===== config.mk =====
export PLATFORM = asap7
export DESIGN_NAME = display_serializer
export DESIGN_NICKNAME = d
export VERILOG_FILES = /design/src/rtl/display_serializer.sv
export SDC_FILE = /design/constraint.sdc
export NUM_CORES = 1
export LEC_CHECK = 0
export ABC_AREA = 1
export BUFFER_PORTS_ARGS = -buffer_cell BUFx2_ASAP7_75t_R
export CORE_ASPECT_RATIO = 0.5
export CORE_UTILIZATION = 55
export CORNER = WC
export CTS_CLUSTER_DIAMETER = 15
export DETAILED_ROUTE_END_ITERATION = 16
export GPL_ROUTABILITY_DRIVEN = 1
export HOLD_SLACK_MARGIN = 8.0
export PLACE_DENSITY = 0.8
export SETUP_SLACK_MARGIN = 50.0
export SYNTH_ARGS = -nofsm -noshare
export SYNTH_HDL_FRONTEND = slang
export SYNTH_SLANG_ARGS = --single-unit

===== constraint.sdc =====
# times in ps, capacitances in fF
create_clock -name clk -period 900 [get_ports clk]
set_input_delay 45 -clock clk [delete_from_list [all_inputs] [get_ports clk]]
set_output_delay 45 -clock clk [all_outputs]
set_load 5 [all_outputs]

===== src/rtl/display_serializer.sv =====
// Frame serializer for a shift-register display driver: snapshots a frame,
// clocks it out MSB first on SCLK/SDATA, then strobes SLATCH and reports DONE.
module display_serializer #(
    parameter int DisplayBufferSize = 256,
    parameter int ClkDiv            = 4
) (
    input  logic                         clk,
    input  logic                         RESET_N,
    input  logic [DisplayBufferSize-1:0] DisplayBuffer,
    input  logic                         START,
    output logic                         BUSY,
    output logic                         DONE,
    output logic                         SCLK,
    output logic                         SDATA,
    output logic                         SLATCH
);

    localparam int DivW = (ClkDiv > 1) ? $clog2(ClkDiv) : 1;
    localparam int BitW = $clog2(DisplayBufferSize + 1);
    localparam logic [DivW-1:0] DivLast = DivW'(ClkDiv - 1);
    localparam logic [BitW-1:0] BitLast = BitW'(DisplayBufferSize - 1);

    typedef enum logic [1:0] {
        IDLE  = 2'd0,
        SHIFT = 2'd1,
        LATCH = 2'd2
    } state_t;

    state_t                         state_reg, state_next;
    logic [DisplayBufferSize-1:0]   shift_reg, shift_next;
    logic [DivW-1:0]                div_reg, div_next;
    logic [BitW-1:0]                bit_reg, bit_next;
    logic                           busy_reg, busy_next;
    logic                           done_reg, done_next;
    logic                           sclk_reg, sclk_next;
    logic                           slatch_reg, slatch_next;

    always_ff @(posedge clk or negedge RESET_N) begin
        if (!RESET_N) begin
            state_reg  <= IDLE;
            shift_reg  <= '0;
            div_reg    <= '0;
            bit_reg    <= '0;
            busy_reg   <= 1'b0;
            done_reg   <= 1'b0;
            sclk_reg   <= 1'b0;
            slatch_reg <= 1'b0;
        end else begin
            state_reg  <= state_next;
            shift_reg  <= shift_next;
            div_reg    <= div_next;
            bit_reg    <= bit_next;
            busy_reg   <= busy_next;
            done_reg   <= done_next;
            sclk_reg   <= sclk_next;
            slatch_reg <= slatch_next;
        end
    end

    always_comb begin
        state_next  = state_reg;
        shift_next  = shift_reg;
        div_next    = div_reg;
        bit_next    = bit_reg;
        busy_next   = busy_reg;
        done_next   = 1'b0;
        sclk_next   = sclk_reg;
        slatch_next = slatch_reg;

        unique case (state_reg)
            IDLE: begin
                if (START) begin
                    state_next = SHIFT;
                    shift_next = DisplayBuffer;
                    div_next   = '0;
                    bit_next   = '0;
                    busy_next  = 1'b1;
                    sclk_next  = 1'b0;
                end
            end
            SHIFT: begin
                if (div_reg == DivLast) begin
                    div_next  = '0;
                    sclk_next = ~sclk_reg;
                    // Falling SCLK edge: advance to the next bit.
                    if (sclk_reg) begin
                        shift_next = {shift_reg[DisplayBufferSize-2:0], 1'b0};
                        bit_next   = bit_reg + 1'b1;
                        if (bit_reg == BitLast) begin
                            state_next  = LATCH;
                            slatch_next = 1'b1;
                        end
                    end
                end else begin
                    div_next = div_reg + 1'b1;
                end
            end
            LATCH: begin
                if (div_reg == DivLast) begin
                    div_next    = '0;
                    state_next  = IDLE;
                    slatch_next = 1'b0;
                    busy_next   = 1'b0;
                    done_next   = 1'b1;
                end else begin
                    div_next = div_reg + 1'b1;
                end
            end
            default: begin
                state_next  = IDLE;
                busy_next   = 1'b0;
                sclk_next   = 1'b0;
                slatch_next = 1'b0;
                shift_next  = '0;
            end
        endcase
    end

    // After a full frame every bit has been shifted out, so the MSB reads 0
    // in LATCH and IDLE without extra gating.
    assign SDATA  = shift_reg[DisplayBufferSize-1];
    assign BUSY   = busy_reg;
    assign DONE   = done_reg;
    assign SCLK   = sclk_reg;
    assign SLATCH = slatch_reg;

endmodule


* Yosys cells after proc, flatten, opt, wreduce, memory -nomap -nowiden *
Cells that the tools add are included.

storage, ports and cells
  bits in latches = 0
  RAM bits = 0
  output and inout bits = 5
  register bits = 273
  bits in read-only memories = 0
  memories = 0

cells by class
  add/subtract/negate cells = 2
  reductions and logical operators = 11
  equality and inequality tests = 9
  shift-type cells = 0
  bitwise operators = 4
  muxes and demuxes = 29
  div/mod/pow operators = 0
  $lt $le $gt $ge = 0
  multiply operators = 0

operator list
  cell                   count
  $mux W256              3
  $pmux W256 S3          1
  $mux W9                3
  $pmux W9 S2            1
  $mux W2                7
  $ne A2 B2 Y1 const B   5
  $reduce_and A5 Y1      2
  $add A9 B1 Y9 const B  1
  $eq A9 B8 Y1 const B   1
  $mux W1                9
  $pmux W1 S3            3
  $reduce_and A4 Y1      2
  $pmux W2 S3            1
  $reduce_and A3 Y1      2
  $eq A2 B2 Y1 const B   2
  $not A1 Y1             4
  $pmux W2 S2            1
  $reduce_bool A2 Y1     2
  $add A2 B1 Y2 const B  1
  $eq A2 B1 Y1 const B   1
  $logic_not A2 Y1       1
  $reduce_and A2 Y1      1
  $reduce_or A2 Y1       1

* Longest topological paths before layout *
Gate-level depths: netlist of run 1.

  depth after elaboration = 5
  gate-level depth with buffers = 10

* Worst setup path before layout of run 1 *
OpenSTA, ideal clock, no wires.

  kind = flip-flop to flip-flop
  start point = reg state_reg[0]
  end point = reg shift_reg[122]
  required time = 862.5 ps
  slack = 463.9 ps
  data arrival time = 398.6 ps
  buffers on the path = 4
  cell stages (with the launch flop) = 11
  cell sequence = DFFASRHQNx1 BUFx12f INVx4 NAND3x2 NAND2x1 OR2x2 BUFx12f BUFx12f BUFx12f NAND2x2 OAI21x1

between the ends
  cells in the longest elaborated chain, start to end = 3
  elaborated cells between the ends (all ways) = 9

RTL lines
  element                                                      line  text
  start, declared                                              29    state_t state_reg, state_next;
  start signal, assigned                                       49    state_reg <= state_next;
  $eq A2 B1 Y1, or another cell as far along                   70    unique case (state_reg)
  $ne A2 B2 Y1 (no line) / $not A1 Y1 (equally long branches)  --
  $reduce_and A4 Y1 (no line)                                  --
  end signal, assigned                                         50    shift_reg <= shift_next;
  end, declared                                                30    logic [DisplayBufferSize-1:0] shift_reg, shift_next;

Several ways; a longest one is shown, not always the timed one.
A chain may end at the register's enable or synchronous reset.

* Worst setup path in the final report of run 1 *
  start point = reg state_reg[1]
  end point = reg shift_reg[19]

Same word-level chain as after synthesis.

==> results of run 1 <==
Yosys cell counts, drive strengths merged:
master,instances
AOI22,256
NAND2,273
NOR2,19
OAI21,266
AOI21,4
OR2,1
DFFASRHQN,273
INV,277
AO21,8
XNOR2,1
BUF,116
XOR2,2
AND2,5
OR4,1
OA21,4
NAND3,7
AND3,2
TIEHI,1
OR3,1
cells by family after synthesis:
family / synth area share
AOI/OAI and AO/OA: 0.290
buffers and inverters: 0.113
and+or+nand+nor: 0.164
DFF: 0.430
xor gates and xnor gates: 0.00200
other: 0.000182
metal layers:
| layer | part of all wire | routed length (µm) | vias up | track usage |
|---|---|---|---|---|
| M4 | 0.074 | 426 | 307 | 0.0179 |
| M3 | 0.58 | 3290 | 1284 | 0.256 |
| M7 | 0 | 0 | - | 0 |
| M5 | 0.055 | 316 | 4 | 0.0429 |
| M1 | - | - | 7193 | - |
| M2 | 0.29 | 1680 | 10469 | 0.237 |
| M6 | 0 | 0 | 0 | 0 |
layout by cell type, fill, tap and decap left out, types with 2 or more instances in the layout:
cell type / n
AOI22x1: 256
XOR2x2: 2
NAND2x1: 73
AND2x2: 5
BUFx6f: 13
AOI21x1: 4
BUFx2: 1051
INVx4: 5
BUFx16f: 14
NOR2x1: 17
DFFASRHQNx1: 273
BUFx3: 3
BUFx5: 7
OA21x2: 4
AO21x1: 8
BUFx8: 8
NAND2x2: 200
AND3x1: 2
NOR2x2: 2
INVx2: 3
OAI21x1: 266
INVx1: 273
NAND3x1: 5
TIEHIx1: 273
NAND3x2: 2
power breakdown:
| group | leakage (nW) | switching (mW) | internal, mW | total (mW) |
|---|---|---|---|---|
| sequential | 590 | 0.0393 | 0.422 | 0.461 |
| combinational | 2330 | 0.747 | 0.466 | 1.22 |
| clock | 132 | 0.101 | 0.108 | 0.210 |
worst max-delay path by stage:
stage | endpoint | depth (start not counted) | slack [ps]
floorplan | shift_reg[122] | 10 | 464
global placement | shift_reg[90] | 6 | 265
detailed placement | shift_reg[183] | 9 | 261
CTS | shift_reg[90] | 7 | 222
global route | shift_reg[19] | 7 | 170
finish | shift_reg[19] | 7 | 174
worst max-delay path, stage by stage (launching register included):
cell	delay, ps
DFFASRHQNx1	165
INVx2	49
NOR2x2	25
BUFx5	104
BUFx6f	91
AOI22x1	57
BUFx2	50
OAI21x1	22
through the flow:
step                      setup slack [ps]  cells
after global placement                 265   2117
after global routing                   170   2911
after CTS                              222   2576
final                                  174   2911
after detailed placement               261   2117
after floorplan                        464   1789
cell type report:
cell class,count,area (µm²)
tie cells,273,11.9
fillers,1707,103
inverters,277,12.2
repair buffers,1075,79.9
well taps,136,3.97
flip-flops and latches,273,103
clock inverters,5,0.700
clock buffers,22,5.82
multi-input cells,850,110
==> results summary, run 1 <==
For the pin with the worst max-slew slack, the measured transition is roughly 340 ps. The wire length per cell is 1.97 µm. The number of buffers on the longest clock path is 3.

The checks that failed: slew limit. The endpoint of the most critical register-to-register path is shift_reg[19]. The headroom to the max-slew limit is -0.0758.

The worst clock skew on the final layout is 11.4 ps. The global placer's final weighted congestion is between 0.5 and 0.6. The fraction of the yosys area taken by sequential cells is 0.430.

The via density per instance is approximately 6.6. The area of the die is approximately 530 µm². The highest clock rate came out at between 1000 and 1500 MHz. The first global-routing pass estimated between 8000 and 9000 µm of wire. The number of clock sinks came out at roughly 270. At the worst endpoint, the required time is roughly 1000 ps. The startpoint identified for the worst hold timing path is DisplayBuffer[192]. The worst setup path is launched from a flop.

The aggregate global routing overflow came out at 0. The path class of the tightest hold or removal check is in2reg. CTS built an H-tree with a depth of 1.

The synthesis-to-layout area growth came out at 36.2%. Synthesis handed over a netlist of 1517 instances. The combined global-route utilization of all metal layers came out at 0.114. The minimum clock period came out at around 730 ps.

The count of buffers inserted at the top-level ports is between 200 and 300. In this run the count of I/O pins placed on the die edge is approximately 260. Dividing total power by cell area gives a power density of about 5800 nW/µm². The number of warnings reported in the yosys synthesis log came out at 1. Setup repair after global routing left no endpoint under its margin. The share of synthesized area in the top cell type comes to 0.430. The ratio of final minimum period to clock period is 0.807. After synthesis, the cell types taking the most area are DFFASRHQNx1 43%, AOI22x1 16%, OAI21x1 13%. The core region is between 400 and 500 µm². Counting cells, the worst reg-to-reg path comes to 7. IR analysis of the VDD net gives a maximum drop of 2.98 mV. The worst hold slack across all endpoints came out at approximately 9.7 ps.

In this run the post-CTS setup repair buffer count came out at 0. The maximum fanout count along the critical path came out at between 60 and 70. The post-synth design cell area is around 240 µm².

With fillers left out, the area of the finished cells amounts to 328 µm². The mean post-synth cell area came out at 0.159 µm². The insertion delay to the later sink of the worst-skew pair came out at 123 ps. The max-cap check violation count came out at 0. The leakage power is a little over 3000 nW. The minimum setup slack among reg-to-reg paths came out at between 150 and 200 ps. The synthesized design spends more area on one cell type than any other, namely DFFASRHQNx1. In this run, the number of DRC markers left after iteration 0 of detailed routing was between 400 and 500.

The category of the most critical setup path is reg2reg. The layout net count is 3025. The total power consumption of the routed design came out at roughly 1.9 mW.

The TritonCTS clock tree is done. The hold buffer count at CTS is ~430. The number of setup violations in the final report is 0. The root buffer cell is BUFx8.

The number of max-slew violations in the final report is 56. The first-pass detailed-route iteration total came out at 4. The flow ran to the end, but the final reports show violations. The number of failing hold endpoints at the final stage is 0. The number of unique standard cell types used by synthesis is 28. Entering global routing, the biggest net connects between 70 and 80 pins. The die outline width came out at about 32 µm.

The end-of-flow core utilization is 0.762. In this run, CTS created clock tree buffers numbering 16. The synthesized flop and latch total is 273. The summed negative setup slack over all endpoints is 0 ps. The via count of the first global-routing pass was about 17k. The number of inserted diodes is 0. For this configuration, the core starts out at a cell density of 0.559. After detailed placement, the total cell area comes to approximately 270 µm².

After legalization and detailed placement, the total HPWL measured slightly above 3000 µm. The worst hold path cell count is 5. The number of rows in the core area came out at 54. The overall via count from detail_route is between 15k and 20k.

The y dimension of the die came out at roughly 17 µm. The register clock-pin slew on the reported worst setup and hold paths is 25 ps. The arrival time at the worst endpoint came out at around 810 ps.

In this run the worst setup path begins at state_reg[1]. The register with the most flip-flops in the layout has around 260 of them. Once detail routing completed, the nets flagged for antenna violations numbered 0.

The post-detailed-routing wire length is about 5700 µm. The endpoint with the worst hold slack is shift_reg[192]. For this run, design rule violations remaining after detail routing come to 0. The layout cell share with drive strength beyond 1 is 0.477. STA classifies the critical path endpoint as a flop. The startpoint of the worst-slack reg-to-reg timing path is state_reg[1].
No activity file was read; power rests on OpenSTA's default activity.
==> inputs of run 2 (changes only) <==
==> constraint.sdc (replaced) <==
# times in ps, capacitances in fF
create_clock -name clk -period 697 [get_ports clk]
set_input_delay 34.85 -clock clk [delete_from_list [all_inputs] [get_ports clk]]
set_output_delay 34.85 -clock clk [all_outputs]
set_load 5 [all_outputs]
==> run 2 against run 1 <==
  * The flow now finishes without violations
  * Non-clock buffer count is 17 higher
  * Critical path type unchanged
  * Setup slack worse by 110 ps
  * Largest power group unchanged
  * Sequential cell count is the same
  * Routed wire length decreased by 0.59%
  * Final cell count increased by 0.62%
  * Utilization up 0.33 points
  * Largest cell class unchanged
==> results summary, run 2 (synthesis gave the netlist of run 1 again) <==
The flow ran to the end, and the final reports show no timing, DRC or antenna violations. The wire length the detailed router placed on M2 is 1680 µm (-0.24%). The largest net degree at the start of global routing is 78 (unchanged).

The path depth of the worst reg2reg path was 7 (unchanged). The initial core utilization is 0.559 (unchanged). The startpoint identified for the worst register-to-register timing path is state_reg[1]. The number of flip-flops under the largest register name came out at 256 (unchanged). The aggregate global routing overflow is 0 (unchanged).

The die outline width came to 31.6 µm (unchanged). The number of buffers on the longest clock path is 3 (unchanged). The count of buffers inserted at the top-level ports came out at 263 (unchanged).

The library cell used most frequently in the layout, excluding fill and tap cells, is BUFx2. The summed negative setup slack over all endpoints came to 0 ps (unchanged). The I/O pin count came to 264 (unchanged). The final HPWL from detailed placement was 3130 µm (+1.2%). The minimum clock period was 630 ps (-96.1 ps). The worst vdd rail ir drop came out at 3.39 mV (+14%). The arrival time at the worst endpoint is 707 ps (-103 ps). The y dimension of the die came out at 16.8 µm (unchanged). The area of the die is 530 µm² (unchanged). The internal power is 1.29 mW (+30%). The part of the power in the clock network was 0.112 (about the same).

TritonCTS built the clock tree. The global placer's final weighted congestion is 0.546 (+0.91%). The leakage power came out at 3080 nW (+0.97%). The number of setup violations in the final report came out at 0 (unchanged). The layout net count is 3042 (+0.56%). The via density per instance is 6.55 (-0.98%). The overall via count from detail_route came to 19.2k (-0.36%). STA classifies the critical path endpoint as a flop.

The number of failing hold endpoints at the final stage was 0 (unchanged). The critical path data required time came out at 774 ps (-210 ps). The DRC violation count after routing is 0 (unchanged). The total length of routed M4 wires was 450 µm (+5.6%). The combined global-route utilization of all metal layers came out at 0.113 (-0.00112).

The headroom to the max-slew limit came out at 0.112 (+0.188). The share of total power consumed by net switching is 0.469 (-0.00171). The wire length per cell is 1.94 µm (-1.2%). The tree is rooted in a BUFx8. The net load switching power came to 1.15 mW (+29%).

The minimum setup slack among reg-to-reg paths was 67 ps (-107 ps). The via count of the first global-routing pass is 16.9k (-1.2%). The category of the most critical setup path is reg2reg. The CTS buffer count is 16 (unchanged). The timing endpoint of the critical path is shift_reg[89].

Relative to the synthesized area, the layout overhead comes to 36.8%. The worst setup slack before clock tree synthesis is 108 ps (-153 ps). The register clock-pin slew on the reported worst setup and hold paths is 29 ps (+5 ps). The fraction of power consumed by combinational cells is 0.646 (+0.002). The area of the core came out at 431 µm² (unchanged). The maximum fanout count along the critical path is 66 (+1.5%).

The post-detailed-routing wire length came out at 5690 µm (-0.59%). The kind of start point of the critical path is a flop. The starting DRC count in detailed routing was 444 (-5.1%). The worst register-to-register path ends at shift_reg[89].

The power density over cell area is 7410 nW/µm² (+29%). The final setup slack of the worst path is 67.2 ps (-107 ps). The count of nets left with antenna violations after detail routing is 0 (unchanged). The global-route wire length before repair is 8020 µm (-1.1%). The number of inserted diodes is 0 (unchanged). The pin slew with the least headroom to its limit is 284 ps (-60.2 ps). The number of max-slew violations in the final report came to 0 (-100%).

The max-cap check violation count came out at 0 (unchanged). The worst hold path belongs to the class in2reg. The wire length on M3 came out at 3220 µm (-2.2%). The number of H-tree levels is 1 (unchanged). Setup repair after global routing left no endpoint under its margin. The most critical setup path has its startpoint at state_reg[1]. The insertion delay to the later sink of the worst-skew pair is 123 ps (about the same). The layout cell share with drive strength beyond 1 is 0.480 (+0.00337). The highest clock rate is 1590 MHz (+15%).

The top cell types in the final layout, fill and taps aside, are 1063 x BUFx2, 273 x DFFASRHQNx1, 273 x TIEHIx1, 273 x INVx1, 266 x OAI21x1. The share of power burned in registers came out at 0.242 (-0.003). The number of rows in the core area came out at 54 (unchanged).

The number of clock sinks was 273 (unchanged). The worst clock skew on the final layout came out at 11.4 ps (+0.0121 ps). The end-of-flow core utilization is 0.765 (+0.00328). The first-pass detailed-route iteration total was 4 (unchanged). The ratio of final minimum period to clock period was 0.904 (+0.0971).

The final-layout fill cell count was 1657 (-2.9%).
run 2: worst max-delay path: stages (launching register included):
cell         delay, ps
DFFASRHQNx1        119
INVx2               37
NOR2x2              23
BUFx5              110
BUFx8              114
AOI22x1             40
BUFx2               42
OAI21x1             19
run 2: timing repair:
item / CTS / global route
setup buffers: 0 / 4
hold buffers: 432 / 342
setup endpoints to repair: 0 / 50
hold endpoints to repair: 321 / 118
run 2: how the worst min path moves through the flow:
stage / slack [ps] / cells past startpoint / from / to
2_1_floorplan: 7 / 0 / RESET_N / BUSY
5_1_grt: 7 / 6 / DisplayBuffer[117] / shift_reg[117]
3_3_place_gp: 62 / 1 / RESET_N / shift_reg[202]
3_5_place_dp: 61 / 1 / RESET_N / shift_reg[202]
6_report: 12 / 6 / DisplayBuffer[117] / shift_reg[117]
4_1_cts: -59 / 3 / DisplayBuffer[111] / shift_reg[111]
run 2: layer usage:
layer  share of wire  track usage  vias to the layer above
M5             0.059       0.0370                        0
M6                 0            0                        0
M2              0.30        0.234                    10391
M7                 0      0.00129                        -
M1                 -            -                     7228
M4             0.079       0.0187                      314
M3              0.57        0.256                     1254
run 2: through the flow:
stage               power, mW  instances  hold WS (ps)  area (µm²)
floorplan                1.91       1789          6.60         253
global placement         1.89       2123          61.8         266
detailed placement       1.91       2123          60.8         266
CTS                      2.30       2583         -59.2         304
global route             2.53       2929          6.89         329
finish                   2.44       2929          12.4         329
run 2: cell type report:
type / instances / area, µm² / area share
clock buffers: 24 / 5.99 / 0.0182
well taps: 136 / 3.97 / 0.0120
clock inverters: 4 / 0.423 / 0.00128
multi-input cells: 850 / 110 / 0.334
flip-flops and latches: 273 / 103 / 0.314
inverters: 277 / 12.2 / 0.0370
repair buffers: 1092 / 81.4 / 0.247
tie cells: 273 / 11.9 / 0.0362
run 2: power groups by stage:
stage                     registers, mW  logic [mW]  clock network, mW
final                             0.591        1.58              0.275
after floorplan                   0.591        1.32                  0
after global placement            0.597        1.30                  0
after global routing              0.597        1.64              0.287
after detailed placement          0.599        1.31                  0
after CTS                         0.591        1.43              0.275
==> inputs of run 3 (changes only) <==
--- a/config.mk
+++ b/config.mk
@@ -12,10 +12,11 @@
 export CORNER = WC
 export CTS_CLUSTER_DIAMETER = 15
 export DETAILED_ROUTE_END_ITERATION = 16
-export GPL_ROUTABILITY_DRIVEN = 1
+export GPL_ROUTABILITY_DRIVEN = 0
 export HOLD_SLACK_MARGIN = 8.0
-export PLACE_DENSITY = 0.8
+export PLACE_DENSITY_LB_ADDON = 0.05
 export SETUP_SLACK_MARGIN = 50.0
+export SKIP_LAST_GASP = 1
 export SYNTH_ARGS = -nofsm -noshare
 export SYNTH_HDL_FRONTEND = slang
 export SYNTH_SLANG_ARGS = --single-unit
==> run 3 against run 2 <==
  * Final cell count down 0.31%
  * Largest power group unchanged
  * Critical endpoint is now shift_reg[92]
  * Via count down 4.3%
  * Setup slack worse by 9.8 ps
  * Highest routed layer is now M7
==> results summary, run 3 (synthesis gave the netlist of run 1 again) <==
The aggregate global routing overflow came out at 0 (unchanged). The count of nets left with antenna violations after detail routing is 0 (unchanged). The I/O pin count came to 264 (unchanged).

The number of flip-flops under the largest register name is 256 (unchanged). The part of the power in the clock network is 0.108 (-0.004). TritonCTS built the clock tree. The starting DRC count in detailed routing came out at 313 (-30%). The via count of the first global-routing pass is 16.6k (-2.0%).

The cell family contributing the most delay on the critical path is buffers and inverters. The overall via count from detail_route came out at 18.4k (-4.3%). The synthesis-to-layout area growth is 36.6%. The flow ran to the end, and the final reports show no timing, DRC or antenna violations. The flip-flop and latch area came out at 103 µm² (unchanged). The setup path with the least slack is of type reg2reg. The critical path data required time was 776 ps (+2 ps). The combined global-route utilization of all metal layers is 0.106 (-0.00606). The number of rows in the core area came out at 54 (unchanged).

The register clock-pin slew on the reported worst setup and hold paths is 27 ps (-3 ps). The library cell used most frequently in the layout, excluding fill and tap cells, is BUFx2. The fraction of power consumed by combinational cells is 0.646 (about the same).

The number of H-tree levels came to 1 (unchanged). The maximum fanout count along the critical path is 74 (+12%). The minimum clock period came out at 640 ps (+9.80 ps). The DRC violation count after routing is 0 (unchanged). The post-detailed-routing wire length was 4940 µm (-13%).

The summed negative setup slack over all endpoints is 0 ps (unchanged). The via density per instance came out at 6.29 (-4.0%). The die outline width came out at 31.6 µm (unchanged). The share of power burned in registers is 0.246 (+0.004).

The initial core utilization came to 0.559 (unchanged). The number of buffers on the longest clock path is 3 (unchanged). The count of buffering cells on the critical path with inverters included came to 4 (unchanged). The net load switching power was 1.11 mW (-3.2%).

The wire length per cell is 1.69 µm (-13%). Among all stages on the critical path, the largest delay is contributed by DFFASRHQNx1. The number of inserted diodes is 0 (unchanged).

The y dimension of the die was 16.8 µm (unchanged). The worst vdd rail ir drop was 3.47 mV (+2.2%). The final-layout fill cell count is 2078 (+25%). The area of the core came out at 431 µm² (unchanged). The wire length the detailed router placed on M2 came to 1710 µm (+1.5%). The path depth of the worst reg2reg path is 7 (unchanged). The number of max-slew violations in the final report came to 0 (unchanged).

The count of buffers inserted at the top-level ports came out at 263 (unchanged). The max-cap check violation count is 0 (unchanged). The worst clock skew on the final layout is 11.3 ps (-0.132 ps). The pin slew with the least headroom to its limit is 296 ps (+12.4 ps). STA classifies the critical path endpoint as a flop.

The kind of start point of the critical path is a flop. The area taken by multi-input logic gates came out at 110 µm² (unchanged). The largest net degree at the start of global routing came out at 85 (+9.0%). The headroom to the max-slew limit is 0.0735 (-0.0388). The first-pass detailed-route iteration total is 4 (unchanged). The layout cell share with drive strength beyond 1 is 0.478 (-0.00168).

The number of clock sinks came out at 273 (unchanged). The layout net count came out at 3035 (-0.23%). The worst register-to-register path ends at shift_reg[92]. CTS placed an instance of BUFx8 at the clock tree root. The number of failing hold endpoints at the final stage is 0 (unchanged). The global-route wire length before repair came out at 7670 µm (-4.3%). The delay of the slowest cell on the worst path came out at 138 ps (+19 ps).

The insertion delay to the later sink of the worst-skew pair came out at 119 ps (-4 ps). The startpoint identified for the worst register-to-register timing path is state_reg[1]. The highest clock rate came out at 1560 MHz (-1.5%). The share of total power consumed by net switching came out at 0.462 (-0.00700). The CTS buffer count came out at 15 (-1). The minimum setup slack among reg-to-reg paths is 57 ps (-10 ps). The area of the die came out at 530 µm² (unchanged). The end-of-flow core utilization is 0.763 (-0.00152).

The power density over cell area came to 7300 nW/µm² (-1.5%). Setup repair after global routing left no endpoint under its margin. The wire length on M3 came out at 2670 µm (-17%).

The arrival time at the worst endpoint came out at 719 ps (+12 ps). The total length of routed M4 wires came out at 327 µm (-27%). The number of setup violations in the final report is 0 (unchanged). The internal power is 1.29 mW (-0.44%). The leakage power was 3070 nW (-0.31%). Traced cell by cell, the critical path runs through INVx2 -> NOR2x2 -> BUFx6f -> BUFx10 -> AOI22x1 -> BUFx2 -> OAI21x1. The tightest min-delay check is of the in2async type. The ratio of final minimum period to clock period is 0.918 (+0.0141).

The library cells used most frequently in the layout, excluding fill and tap cells, are 1053 x BUFx2, 273 x DFFASRHQNx1, 273 x TIEHIx1, 273 x INVx1, 266 x OAI21x1. The final HPWL from detailed placement came out at 3020 µm (-3.5%).
-- run 3: cell types whose count changed in the layout (fill, tap and decap cells not counted), sizes merged --
cell,delta
BUF,-7
INV,-2
-- run 3: power groups by stage --
stage	combinational (mW)	clock [mW]	sequential, mW
global route	1.63	0.272	0.597
global placement	1.31	0	0.596
detailed placement	1.32	0	0.598
CTS	1.44	0.261	0.590
finish	1.55	0.259	0.590
floorplan	1.32	0	0.591
-- run 3: metal layers --
metal,part of all wire,global-route usage
M4,0.066,0.0191
M5,0.047,0.0274
M7,0.00061,0
M3,0.54,0.236
M2,0.35,0.235
M6,0,0
-- run 3: how the worst max path moves through the flow --
stage | slack (ps) | startpoint | endpoint | cells after the start
after floorplan | 261 | state_reg[0] | shift_reg[122] | 10
after global placement | 110 | state_reg[1] | shift_reg[170] | 8
after detailed placement | 104 | state_reg[1] | shift_reg[169] | 8
after CTS | 82 | state_reg[1] | shift_reg[119] | 7
after global routing | 60 | state_reg[1] | shift_reg[92] | 7
final | 57 | state_reg[1] | shift_reg[92] | 7
-- run 3: through the flow --
step | setup slack, ps | hold WS [ps] | instance area, µm² | cells | total power [mW]
after floorplan | 261 | 6.60 | 253 | 1789 | 1.91
after global placement | 110 | 66.9 | 266 | 2122 | 1.91
after detailed placement | 104 | 65.7 | 266 | 2122 | 1.92
after CTS | 82.0 | -56.5 | 304 | 2579 | 2.29
after global routing | 60.1 | 11.4 | 329 | 2920 | 2.50
final | 57.4 | 7.84 | 329 | 2920 | 2.40
-- run 3: cell type report --
class                   instances  area share
clock buffers                  23      0.0174
clock inverters                 2    0.000443
inverters                     277      0.0371
multi-input cells             850       0.335
flip-flops and latches        273       0.315
well taps                     136      0.0121
tie cells                     273      0.0363
repair buffers               1086       0.247
-- run 3: worst min-delay path, stage by stage --
cell    delay (ps)
BUFx2           19
BUFx2           24
BUFx8           34
BUFx6f          65
-- run 3: what timing repair did --
action / CTS / global route
endpoints found under the hold margin: 336 / 117
hold buffers: 432 / 341
endpoints found under the setup margin: 0 / 29
setup buffers: 0 / 0
